**src/rtl/coin_classifier.sv**
```systemverilog
// coin_classifier: serial MSB-first diameter capture, classified against programmable [lo,hi] windows.
// Optional per-coin/reject counters are enabled by defining COIN_CLASSIFIER_COUNT_EN.
`default_nettype none

module coin_classifier #(
    parameter int DIAM_W    = 10,
    parameter int NUM_COINS = 4,
    parameter int CNT_W     = 8,
    parameter logic [NUM_COINS*DIAM_W-1:0] DEF_LO = {10'd745, 10'd830, 10'd700, 10'd950},
    parameter logic [NUM_COINS*DIAM_W-1:0] DEF_HI = {10'd755, 10'd840, 10'd710, 10'd960},
    localparam int IDX_W = (NUM_COINS > 1) ? $clog2(NUM_COINS) : 1
) (
    input  logic              clk,
    input  logic              reset,
    input  logic              serial_in,
    input  logic              write,
    input  logic              cfg_we,
    input  logic [IDX_W-1:0]  cfg_idx,
    input  logic [DIAM_W-1:0] cfg_lo,
    input  logic [DIAM_W-1:0] cfg_hi,
`ifdef COIN_CLASSIFIER_COUNT_EN
    input  logic [IDX_W-1:0]  cnt_sel,
    input  logic              cnt_clr,
    output logic [CNT_W-1:0]  cnt_out,
`endif
    output logic              coin_valid,
    output logic [IDX_W-1:0]  coin_id,
    output logic              reject,
    output logic [DIAM_W-1:0] diam_out,
    output logic              busy
);

    localparam int              BC_W    = $clog2(DIAM_W + 2);
    localparam logic [BC_W-1:0] BC_FULL = BC_W'(DIAM_W);
    localparam logic [BC_W-1:0] BC_SAT  = BC_W'(DIAM_W + 1);

    generate
        if (DIAM_W < 2 || NUM_COINS < 1 || CNT_W < 1) begin : g_bad_params
            $error("coin_classifier: invalid parameter set");
        end
    endgenerate

    typedef enum logic [1:0] {
        S_IDLE     = 2'd0,
        S_SHIFT    = 2'd1,
        S_CLASSIFY = 2'd2
    } state_t;

    state_t            state_q, state_d;
    logic [DIAM_W-1:0] shreg_q, shreg_d;
    logic [BC_W-1:0]   bitcnt_q, bitcnt_d;
    logic              coin_valid_q, coin_valid_d;
    logic              reject_q, reject_d;
    logic [IDX_W-1:0]  coin_id_q, coin_id_d;
    logic [DIAM_W-1:0] diam_q, diam_d;

    logic [DIAM_W-1:0] lo_q [NUM_COINS];
    logic [DIAM_W-1:0] hi_q [NUM_COINS];

    logic              hit;
    logic [IDX_W-1:0]  hit_idx;

    // Descending scan so the lowest matching index is the one left standing.
    always_comb begin
        hit     = 1'b0;
        hit_idx = '0;
        for (int i = NUM_COINS - 1; i >= 0; i--) begin
            if (lo_q[i] <= shreg_q && shreg_q <= hi_q[i]) begin
                hit     = 1'b1;
                hit_idx = IDX_W'(i);
            end
        end
    end

    always_comb begin
        state_d      = state_q;
        shreg_d      = shreg_q;
        bitcnt_d     = bitcnt_q;
        coin_valid_d = 1'b0;
        reject_d     = 1'b0;
        coin_id_d    = coin_id_q;
        diam_d       = diam_q;
        case (state_q)
            S_IDLE: begin
                if (write) begin
                    shreg_d  = {{(DIAM_W-1){1'b0}}, serial_in};
                    bitcnt_d = BC_W'(1);
                    state_d  = S_SHIFT;
                end
            end
            S_SHIFT: begin
                if (write) begin
                    shreg_d = {shreg_q[DIAM_W-2:0], serial_in};
                    if (bitcnt_q != BC_SAT) begin
                        bitcnt_d = bitcnt_q + BC_W'(1);
                    end
                end else begin
                    state_d = S_CLASSIFY;
                end
            end
            S_CLASSIFY: begin
                // Any write bit sampled here is intentionally dropped.
                diam_d  = shreg_q;
                state_d = S_IDLE;
                if (bitcnt_q != BC_FULL) begin
                    reject_d = 1'b1;
                end else if (hit) begin
                    coin_valid_d = 1'b1;
                    coin_id_d    = hit_idx;
                end else begin
                    reject_d = 1'b1;
                end
            end
            default: state_d = S_IDLE;
        endcase
    end

    always_ff @(posedge clk) begin
        if (reset) begin
            state_q      <= S_IDLE;
            shreg_q      <= '0;
            bitcnt_q     <= '0;
            coin_valid_q <= 1'b0;
            reject_q     <= 1'b0;
            coin_id_q    <= '0;
            diam_q       <= '0;
        end else begin
            state_q      <= state_d;
            shreg_q      <= shreg_d;
            bitcnt_q     <= bitcnt_d;
            coin_valid_q <= coin_valid_d;
            reject_q     <= reject_d;
            coin_id_q    <= coin_id_d;
            diam_q       <= diam_d;
        end
    end

    always_ff @(posedge clk) begin
        for (int i = 0; i < NUM_COINS; i++) begin
            if (reset) begin
                lo_q[i] <= DEF_LO[i*DIAM_W +: DIAM_W];
                hi_q[i] <= DEF_HI[i*DIAM_W +: DIAM_W];
            end else if (cfg_we && cfg_idx == IDX_W'(i)) begin
                lo_q[i] <= cfg_lo;
                hi_q[i] <= cfg_hi;
            end
        end
    end

`ifdef COIN_CLASSIFIER_COUNT_EN
    // Entry NUM_COINS holds the reject count.
    logic [CNT_W-1:0] cnt_q [NUM_COINS+1];

    always_ff @(posedge clk) begin
        for (int i = 0; i <= NUM_COINS; i++) begin
            if (reset || cnt_clr) begin
                cnt_q[i] <= '0;
            end else if (i < NUM_COINS) begin
                if (coin_valid_d && coin_id_d == IDX_W'(i) && cnt_q[i] != '1) begin
                    cnt_q[i] <= cnt_q[i] + CNT_W'(1);
                end
            end else if (reject_d && cnt_q[i] != '1) begin
                cnt_q[i] <= cnt_q[i] + CNT_W'(1);
            end
        end
    end

    always_comb begin
        cnt_out = '0;
        for (int i = 0; i <= NUM_COINS; i++) begin
            if (int'(cnt_sel) == i) begin
                cnt_out = cnt_q[i];
            end
        end
    end
`endif

    assign coin_valid = coin_valid_q;
    assign reject     = reject_q;
    assign coin_id    = coin_id_q;
    assign diam_out   = diam_q;
    assign busy       = (state_q != S_IDLE);

endmodule

`default_nettype wire

```
**config.mk**
```make
export PLATFORM = ihp-sg13g2
export DESIGN_NAME = coin_classifier
export DESIGN_NICKNAME = d
export VERILOG_FILES = /design/src/rtl/coin_classifier.sv
export SDC_FILE = /design/constraint.sdc
export NUM_CORES = 1
export LEC_CHECK = 0
export ABC_AREA = 1
export BUFFER_PORTS_ARGS = -buffer_cell sg13g2_buf_2
export CAP_MARGIN = 20
export CORE_MARGIN = 20
export CORE_UTILIZATION = 55
export DETAILED_ROUTE_END_ITERATION = 6
export PLACE_DENSITY = 0.79
export SLEW_MARGIN = 10
export SYNTH_ARGS = -nofsm -noshare
export SYNTH_HDL_FRONTEND = slang
export SYNTH_SLANG_ARGS = --single-unit
```
**constraint.sdc**
```tcl
create_clock -name clk -period 1.25 [get_ports clk]
set_input_delay 0.0625 -clock clk [delete_from_list [all_inputs] [get_ports clk]]
set_output_delay 0.0625 -clock clk [all_outputs]
set_load 0.02 [all_outputs]
```
==> run summary, run 1 <==
The top cell type by area accounts for 48.41% of the synthesized area. The fraction of layout instances using a drive strength above 1 was 13.49%; the number of buffers created by CTS was 17. The static leakage was 400.3 nW; the longest individual stage delay on the worst path was 210 ps. After detailed routing, the wire length on Metal2 is 11.98 mm. The logs give 6.914 mW for the cell internal power dissipation and 0 for the final number of max-transition violations.

For this run, design rule violations remaining after detail routing come to 0. Clock transition at the registers of the reported paths: 30 ps. The terminating pin of the worst hold path is hi_q[2][5]$_SDFFCE_PN0P_. Total via count in the routed design: 5,978. The die area came out at 33,230 um2. The core region is 19,330 um2. A synthesized cell averages 14.11 um2.

The maximum clock frequency came out at 667.3 MHz. The most used cell along the critical path was nor2_2. dfrbpq_1 takes more of the synthesized area than any other cell.

The launch point of the worst hold path was cfg_hi[5]. The synthesized design contains 110 register bits. Number of different library cells in the post-synthesis netlist: 33. The final reports fail on max-fanout violations, negative setup slack.

The Metal4 routed wirelength was 1.444 mm. The tree built by TritonCTS fans out to 110 sinks. TritonCTS built the clock tree. Sorting the synthesized cells by how often they occur yields nand2_1 (158), inv_1 (117), dfrbpq_1 (110), o21ai_1 (74), nor2_1 (72). The number of antenna diodes in the final layout is 0. The path type of the worst min-delay path is in -> reg.

The worst-case hold slack is 6.441 ps. For the initial antenna violation count, the log shows 0. Number of vias per cell after detailed routing: 5.342. The run gives 13,230 um2 as the post-placement cell area. The critical path is of the reg -> reg type. For the worst-skew pair, the clock arrives at the later sink with an insertion delay of 300 ps. Clock tree synthesis selected as its root buffer the cell buf_8. The logs give -250 ps for the register-to-register setup slack and 893 for the number of fill cells. The run finished, with violations left. The analysis attributes to net switching a power of 1.400 mW. The sequential group share of total power came out at 57.2%.

The worst setup path is launched from a flop. The number of synthesis warnings is 1. For the worst setup path, the data required time is 1430 ps. The run gives 36 as the site row count. At the pin with the least slew margin, the transition time is 345.3 ps.

The tools report the instance count of the mapped netlist as 789. The tools report the sequential share of the synthesized area as 48.41%. Among all stages on the critical path, the largest delay is contributed by dfrbpq_2. Width of the die: 182.3 um. The largest net degree at the start of global routing came out at 17. For this run, the leading register cell type out of synthesis is dfrbpq_1.

Starting density of the core: 57.59%. The tool flagged a number of max-cap violations equal to 0. Traced cell by cell, the critical path runs through buf_8 > xor2_1 > nor2_2 > nand3_1 > nor2_2 > nand3b_1 > nand2_1 > nand2_2 > nor2_2 > nor2_2 > nand2_2 > nand3_1 > buf_1 > a21oi_1.

The worst register-to-register path begins at shreg_q[9]$_SDFFE_PP0P_. In the post-synthesis netlist, the biggest area contributors are dfrbpq_1 (48%), nand2_1 (10%), a22oi_1 (6.6%). The number of primary I/O pins is 42, and the average wire per standard cell is 21.44 um.

Cells fill 74.33% of the core in the end. For the power after layout, the log shows 8.315 mW. Detailed placement ended at an HPWL of 18.64 mm.

The die height is 182.3 um. The number of nets in the layout is 1,133. The final wirelength was 23.99 mm; the hold-critical path depth was 3.

The worst setup path is captured at a flop. Input and output buffers added on the ports amount to 41. Data arrives at the worst endpoint at 1670 ps.

For the number of H-tree levels, the log shows 4. For the worst flop-to-flop path, the logic depth is 14. The tools report the remaining max-slew budget at the tightest pin as 86.23%.

The maximum fanout along the worst path works out to 8. The total iterations of the first detailed-routing run was 5; the share of power burned in the clock network was 37.2%. The congestion estimate from routability-driven global placement came to 0.5182.

For this run, the total global-route usage over all layers was measured as 9.928%. The ratio of final minimum period to clock period was 119.9%; the smallest setup slack after layout was -248.5 ps. Once detail routing completed, the nets flagged for antenna violations numbered 0.

The cell area power density is 578.5 nW/um2, and the total global routing overflow is 0. After detailed placement, the design holds a cell count of 1,073. For the wire length of the first global-routing pass, the log shows 38.30 mm. The combinational share of power was 5.6%; the switching share of power was 16.84%. After the first detailed-routing iteration, the DRC count stood at 241. The design received a total of 0 well taps at floorplan. The number of hold violations in the final report is 0, and the number of setup violations in the final report is 4.

Compared with the post-synthesis result, the final layout area differs by 29.07%. The worst path in the final design needs a cycle of 1498 ps, including I/O delays and setup. The most numerous cell in the Yosys netlist was nand2_1. The tools report the number of max-fanout violations in the final report as 1. In this run the critical register-to-register path is captured at coin_id[1]$_SDFFE_PP0P_. Detailed routing placed a total of 10.56 mm of wire on Metal3.

The run gives 6.621 ps as the final setup skew. The cell area after synthesis is 11,130 um2. The sum of negative setup slack was -871.7 ps. The cell area after layout was 14,370 um2. The worst-case IR drop observed on VDD is 15,670 uV. Prior to clock tree synthesis, the placed netlist has a worst setup slack of -245.3 ps. The number of global-route vias before repair was 5,919.

Setup repair after global routing could not meet its margin everywhere. No sink is reached through more buffers than the 2 on the longest clock path. Excluding fillers, the count of instances in the completed layout stands at 1,119.
==> critical path: cells and delay by family (launching register included) <==
| family | cells | cell delay (ps) |
|---|---|---|
| buffers and inverters | 2 | 200 |
| DFF | 1 | 210 |
| xor gates and xnor gates | 1 | 110 |
| AOI/OAI and AO/OA | 1 | 60 |
| and+or+nand+nor | 10 | 800 |
==> layer usage <==
layer | track usage [%] | part of all wire, %
Metal3 | 15.75 | 44
Metal5 | 0 | 0
Metal4 | 0.3368 | 6.0
Metal2 | 24.68 | 50
==> power by group through the flow <==
| stage | Clock, mW | Combinational [mW] | Sequential [mW] |
|---|---|---|---|
| after CTS | 3.13 | 0.450 | 4.76 |
| after global routing | 3.25 | 0.525 | 4.76 |
| after global placement | 0 | 0.427 | 4.79 |
| after detailed placement | 0 | 0.435 | 4.80 |
| after floorplan | 0 | 0.264 | 4.79 |
| final | 3.09 | 0.467 | 4.76 |
==> flip-flops by register name, indices dropped and copies added (netlist names) <==
signal and cells:
coin_id 2, diam_out 10, shreg_q 10, reject 1, coin_valid 1, hi_q 40
lo_q 40, bitcnt_q 4, state_q 2
==> worst max-delay path by stage <==
stage	start	end	slack, ps	cells after the start
6_report	shreg_q[9]$_SDFFE_PP0P_	coin_id[1]$_SDFFE_PP0P_	-250	14
5_1_grt	shreg_q[6]$_SDFFE_PP0P_	coin_valid$_SDFF_PP0_	-360	15
4_1_cts	shreg_q[6]$_SDFFE_PP0P_	coin_id[0]$_SDFFE_PP0P_	-220	19
3_5_place_dp	shreg_q[4]$_SDFFE_PP0P_	coin_id[0]$_SDFFE_PP0P_	-250	17
3_3_place_gp	shreg_q[9]$_SDFFE_PP0P_	coin_id[0]$_SDFFE_PP0P_	-180	16
2_1_floorplan	shreg_q[8]$_SDFFE_PP0P_	coin_id[0]$_SDFFE_PP0P_	-60	15
==> final cells by class <==
type	count	area, um2	share of cell area, %
tie	110	798.3	5.555
clock inverter	2	10.89	0.07575
clock buffer	30	843.7	5.870
multi-input combinational	518	4632	32.23
sequential	110	5403	37.60
inverter	126	742.1	5.163
timing repair buffer	223	1941	13.51
==> timing repair <==
item | 4_1_cts | 5_1_grt
pin swaps | 8 | 13
resized for setup | 8 | 27
gates cloned | 0 | 0
setup endpoints to repair | 4 | 6
endpoints found under the hold margin | 12 | 0
hold buffers | 5 | 0
setup buffers | 6 | 6
==> layout by cell type, fill, tap and decap left out, drive strengths merged, types with 3 or more instances in the layout <==
master | synthesis | final
tiehi | 1 | 110
nand3 | 14 | 14
nor2 | 86 | 86
dfrbpq | 110 | 110
xor2 | 5 | 5
o21ai | 74 | 74
buf | 34 | 248
nor2b | 14 | 14
a21oi | 43 | 43
and2 | 3 | 3
a22oi | 68 | 68
nand2 | 172 | 172
nand2b | 12 | 12
dlygate4sd3 | 0 | 5
nor3 | 16 | 16
inv | 126 | 128
xnor2 | 5 | 5
==> kinds of logic (layout without fill, tap and decap cells) <==
family,Yosys count,count (layout),share of synthesized area [%]
DFF,110,110,48.41
and+or+nand+nor,323,323,23.31
other,1,110,0.06519
AOI/OAI and AO/OA,185,185,16.21
xor gates and xnor gates,10,10,1.304
buffers and inverters,160,381,10.71
Power figures use the tool's default switching activity.
==> run 2, diff against run 1 <==
--- a/config.mk
+++ b/config.mk
@@ -9,9 +9,10 @@
 export BUFFER_PORTS_ARGS = -buffer_cell sg13g2_buf_2
 export CAP_MARGIN = 20
 export CORE_MARGIN = 20
-export CORE_UTILIZATION = 55
+export CORE_UTILIZATION = 45
 export DETAILED_ROUTE_END_ITERATION = 6
-export PLACE_DENSITY = 0.79
+export PLACE_DENSITY = 0.66
+export SETUP_SLACK_MARGIN = 0.1
 export SLEW_MARGIN = 10
 export SYNTH_ARGS = -nofsm -noshare
 export SYNTH_HDL_FRONTEND = slang
==> run 2 against run 1 <==
Compared with the run above: the flow still finishes with violations (max-fanout violations, negative setup slack); design area is 0.64% higher; hold slack better by 3.1 ps; wire length is 3.9% higher; register-to-register slack worse by 20 ps; sequential power hardly changed; worst setup slack worse by 21 ps; cell count is 1.2% higher; sequential share of layout area is 0.27 points lower; critical path depth is 1 higher.
==> run summary, run 2 (synthesized netlist as in run 1, its figures left out) <==
The run finished, with violations left. Violations in the final reports: max-fanout violations, negative setup slack (unchanged). End-of-flow core utilization: 60.95% (was 74.33%). The logs give 1 (unchanged) for the number of max-fanout violations in the final report and 46.92% (was 57.59%) for the starting density of the core.

The detailed placer's ending HPWL is 19.54 mm (was 18.64 mm), and the actual slew at the worst max-slew pin is 252.4 ps (was 345.3 ps). For the count of antenna diodes in the layout, the log shows 0 (unchanged). The path type of the worst min-delay path is in -> reg (unchanged).

The run gives 647.8 nW (was 400.3 nW) as the static leakage. The maximum clock frequency came out at 658.1 MHz (was 667.3 MHz). The type of the worst setup path was reg -> reg (unchanged). For the number of H-tree levels, the log shows 4 (unchanged). The number of hold violations in the final report is 0 (unchanged), and the total via count in the routed design is 5,942 (was 5,978). The number of DRC violations after detailed routing came out at 0 (unchanged). The startpoint type of the worst setup path is a flop (unchanged).

Cell area after layout: 14,460 um2 (was 14,370 um2). For the total area of multi-input combinational cells, the log shows 4605 um2 (was 4632 um2). The post-placement cell area came out at 13,360 um2 (was 13,230 um2). The worst-case hold slack was 9.576 ps (was 6.441 ps). The average wire per standard cell works out to 22.01 um (was 21.44 um). The largest net degree at the start of global routing is 17 (unchanged), and the maximum fanout along the worst path is 4 (was 8).

The most frequent standard cell in the layout excluding fill and tap cells is buf_1 (unchanged). The clock transition at the registers of the reported paths works out to 30 ps (about the same). The tools report the number of buffers created by CTS as 17 (unchanged). The number of vias per cell after detailed routing was 5.249 (was 5.342); the reported max-cap violation count was 0 (unchanged).

The tools report the number of global-route vias before repair as 5,913 (was 5,919). The final setup skew is 1.988 ps (was 6.621 ps). Setup repair after global routing could not meet its margin everywhere. For the wire length of the first global-routing pass, the log shows 38.56 mm (was 38.30 mm). The smallest setup slack after layout was -269.6 ps (was -248.5 ps); the global-route track usage on Metal2 was 21.07% (was 24.68%).

The worst slack at placement was -256.1 ps (was -245.3 ps); the final critical path time including I/O delays and setup was 1520 ps (was 1498 ps). For the clock tree buffer depth, the log shows 2 (unchanged). The logs give 89.93% (was 86.23%) for the remaining max-slew budget at the tightest pin and 110 (unchanged) for the clock net sink count.

The worst endpoint required time was 1440 ps (was 1430 ps); the worst-case vdd ir drop was 40,940 uV (was 15,670 uV). Number of nets in the layout: 1,146 (was 1,133). The site row count is 40 (was 36). The peak-usage layer in the global routing report is Metal2 (unchanged).

The tools report the number of fill cells as 1,337 (was 893). The width of the die is 197.3 um (was 182.3 um), and the number of violations reported at the end of detailed-routing iteration 0 is 344 (was 241). The ratio of final minimum period to clock period was 121.6% (was 119.9%). The worst path arrival time was 1710 ps (was 1670 ps); the cell area power density was 576.9 nW/um2 (was 578.5 nW/um2). The count of buffers from port buffering was 41 (unchanged). The placed instance count is 1,087 (was 1,073), and the later-pin clock latency in the skew report is 300 ps (about the same). The final wirelength came out at 24.91 mm (was 23.99 mm). The number of primary I/O pins was 42 (unchanged).

For the global-route total usage across every layer, the log shows 8.731% (was 9.928%). Die height: 197.3 um (was 182.3 um). Fraction of layout instances using a drive strength above 1: 12.99% (was 13.49%). The tools report the cell at the root of the clock tree as buf_8 (unchanged). The final cell count without fillers is 1,132 (was 1,119), and the total global routing overflow is 0 (unchanged). The run gives 4 (was 5) as the total iterations of the first detailed-routing run. The routability congestion estimate came out at 0.4884 (was 0.5182). The initial antenna violation count was 0 (unchanged); the growth of design area from synthesis to finish was 29.90% (was 29.07%). The logs give 0 (unchanged) for the remaining antenna violation count after routing and 0% (was 0.3368%) for the Metal4 demand-to-capacity share in global routing. The final number of max-transition violations was 0 (unchanged); the core outline area was 23,730 um2 (was 19,330 um2).

Number of setup violations in the final report: 4 (unchanged). The tools report the category of the worst setup path capture point as a flop (unchanged). For the storage element area, the log shows 5400 um2 (was 5403 um2). Commonest non-fill, non-tap cells in the layout: buf_1 (171), nand2_1 (155), inv_1 (118) (was buf_1 (165), nand2_1 (148), inv_1 (119)). Die area: 38,930 um2 (was 33,230 um2). TritonCTS built the clock tree. Top Registers: hi_q x40, lo_q x40 (unchanged). The run gives 14.56% (was 15.75%) as the Metal3 track demand over resource. Inserted tap cell count: 0 (unchanged).
run 2: layout make-up:
| type | count | share of cell area [%] |
|---|---|---|
| tie | 110 | 5.519 |
| multi-input combinational | 518 | 31.84 |
| clock inverter | 2 | 0.07526 |
| clock buffer | 30 | 5.833 |
| inverter | 126 | 5.118 |
| sequential | 110 | 37.33 |
| timing repair buffer | 236 | 14.29 |
run 2: worst max-delay path, stage by stage (launching register included):
cell and delay (ps):
dfrbpq_1 230, buf_2 150, xnor2_1 110, nand2_1 90, nor2_2 70, inv_1 60
nor2_2 60, a21oi_1 60, nand2_1 50, nor2b_1 140, nor2b_2 50, nand2_2 40
nand3_1 130, nand2_2 60, nand2_2 50, nor2b_2 40
run 2: report_power, final:
group | switching, mW | internal, mW
Combinational | 0.305 | 0.178
Clock | 1.07 | 2.04
Sequential | 0.0460 | 4.71
run 2: what timing repair did:
action,CTS,global route
endpoints found under the setup margin,5,6
hold endpoints to repair,12,0
hold buffers,7,0
setup buffers,3,3
pin swaps,10,1
resized for setup,19,5
run 2: stage by stage:
stage          setup TNS, ps  total power [mW]
2_1_floorplan         -77.62             5.050
3_3_place_gp          -805.4             5.242
3_5_place_dp          -861.2             5.251
4_1_cts               -640.8             8.386
5_1_grt                -1251             8.578
6_report              -884.8             8.345
run 2: metal layers:
| layer | routed length (um) | vias up |
|---|---|---|
| Metal5 | 13 | - |
| Metal4 | 809 | 2 |
| Metal3 | 11390 | 130 |
| Metal2 | 12700 | 2618 |
| Metal1 | - | 3192 |
run 2: final timing paths:
kind,startpoint,endpoint,slack [ps],cells after the start
setup / recovery,shreg_q[4]$_SDFFE_PP0P_,coin_id[0]$_SDFFE_PP0P_,-270,15
setup reg to reg,shreg_q[4]$_SDFFE_PP0P_,coin_id[0]$_SDFFE_PP0P_,-270,15
hold / removal,cfg_hi[3],hi_q[1][3]$_SDFFCE_PN0P_,10,3
hold reg to reg,coin_id[1]$_SDFFE_PP0P_,coin_id[1]$_SDFFE_PP0P_,290,2
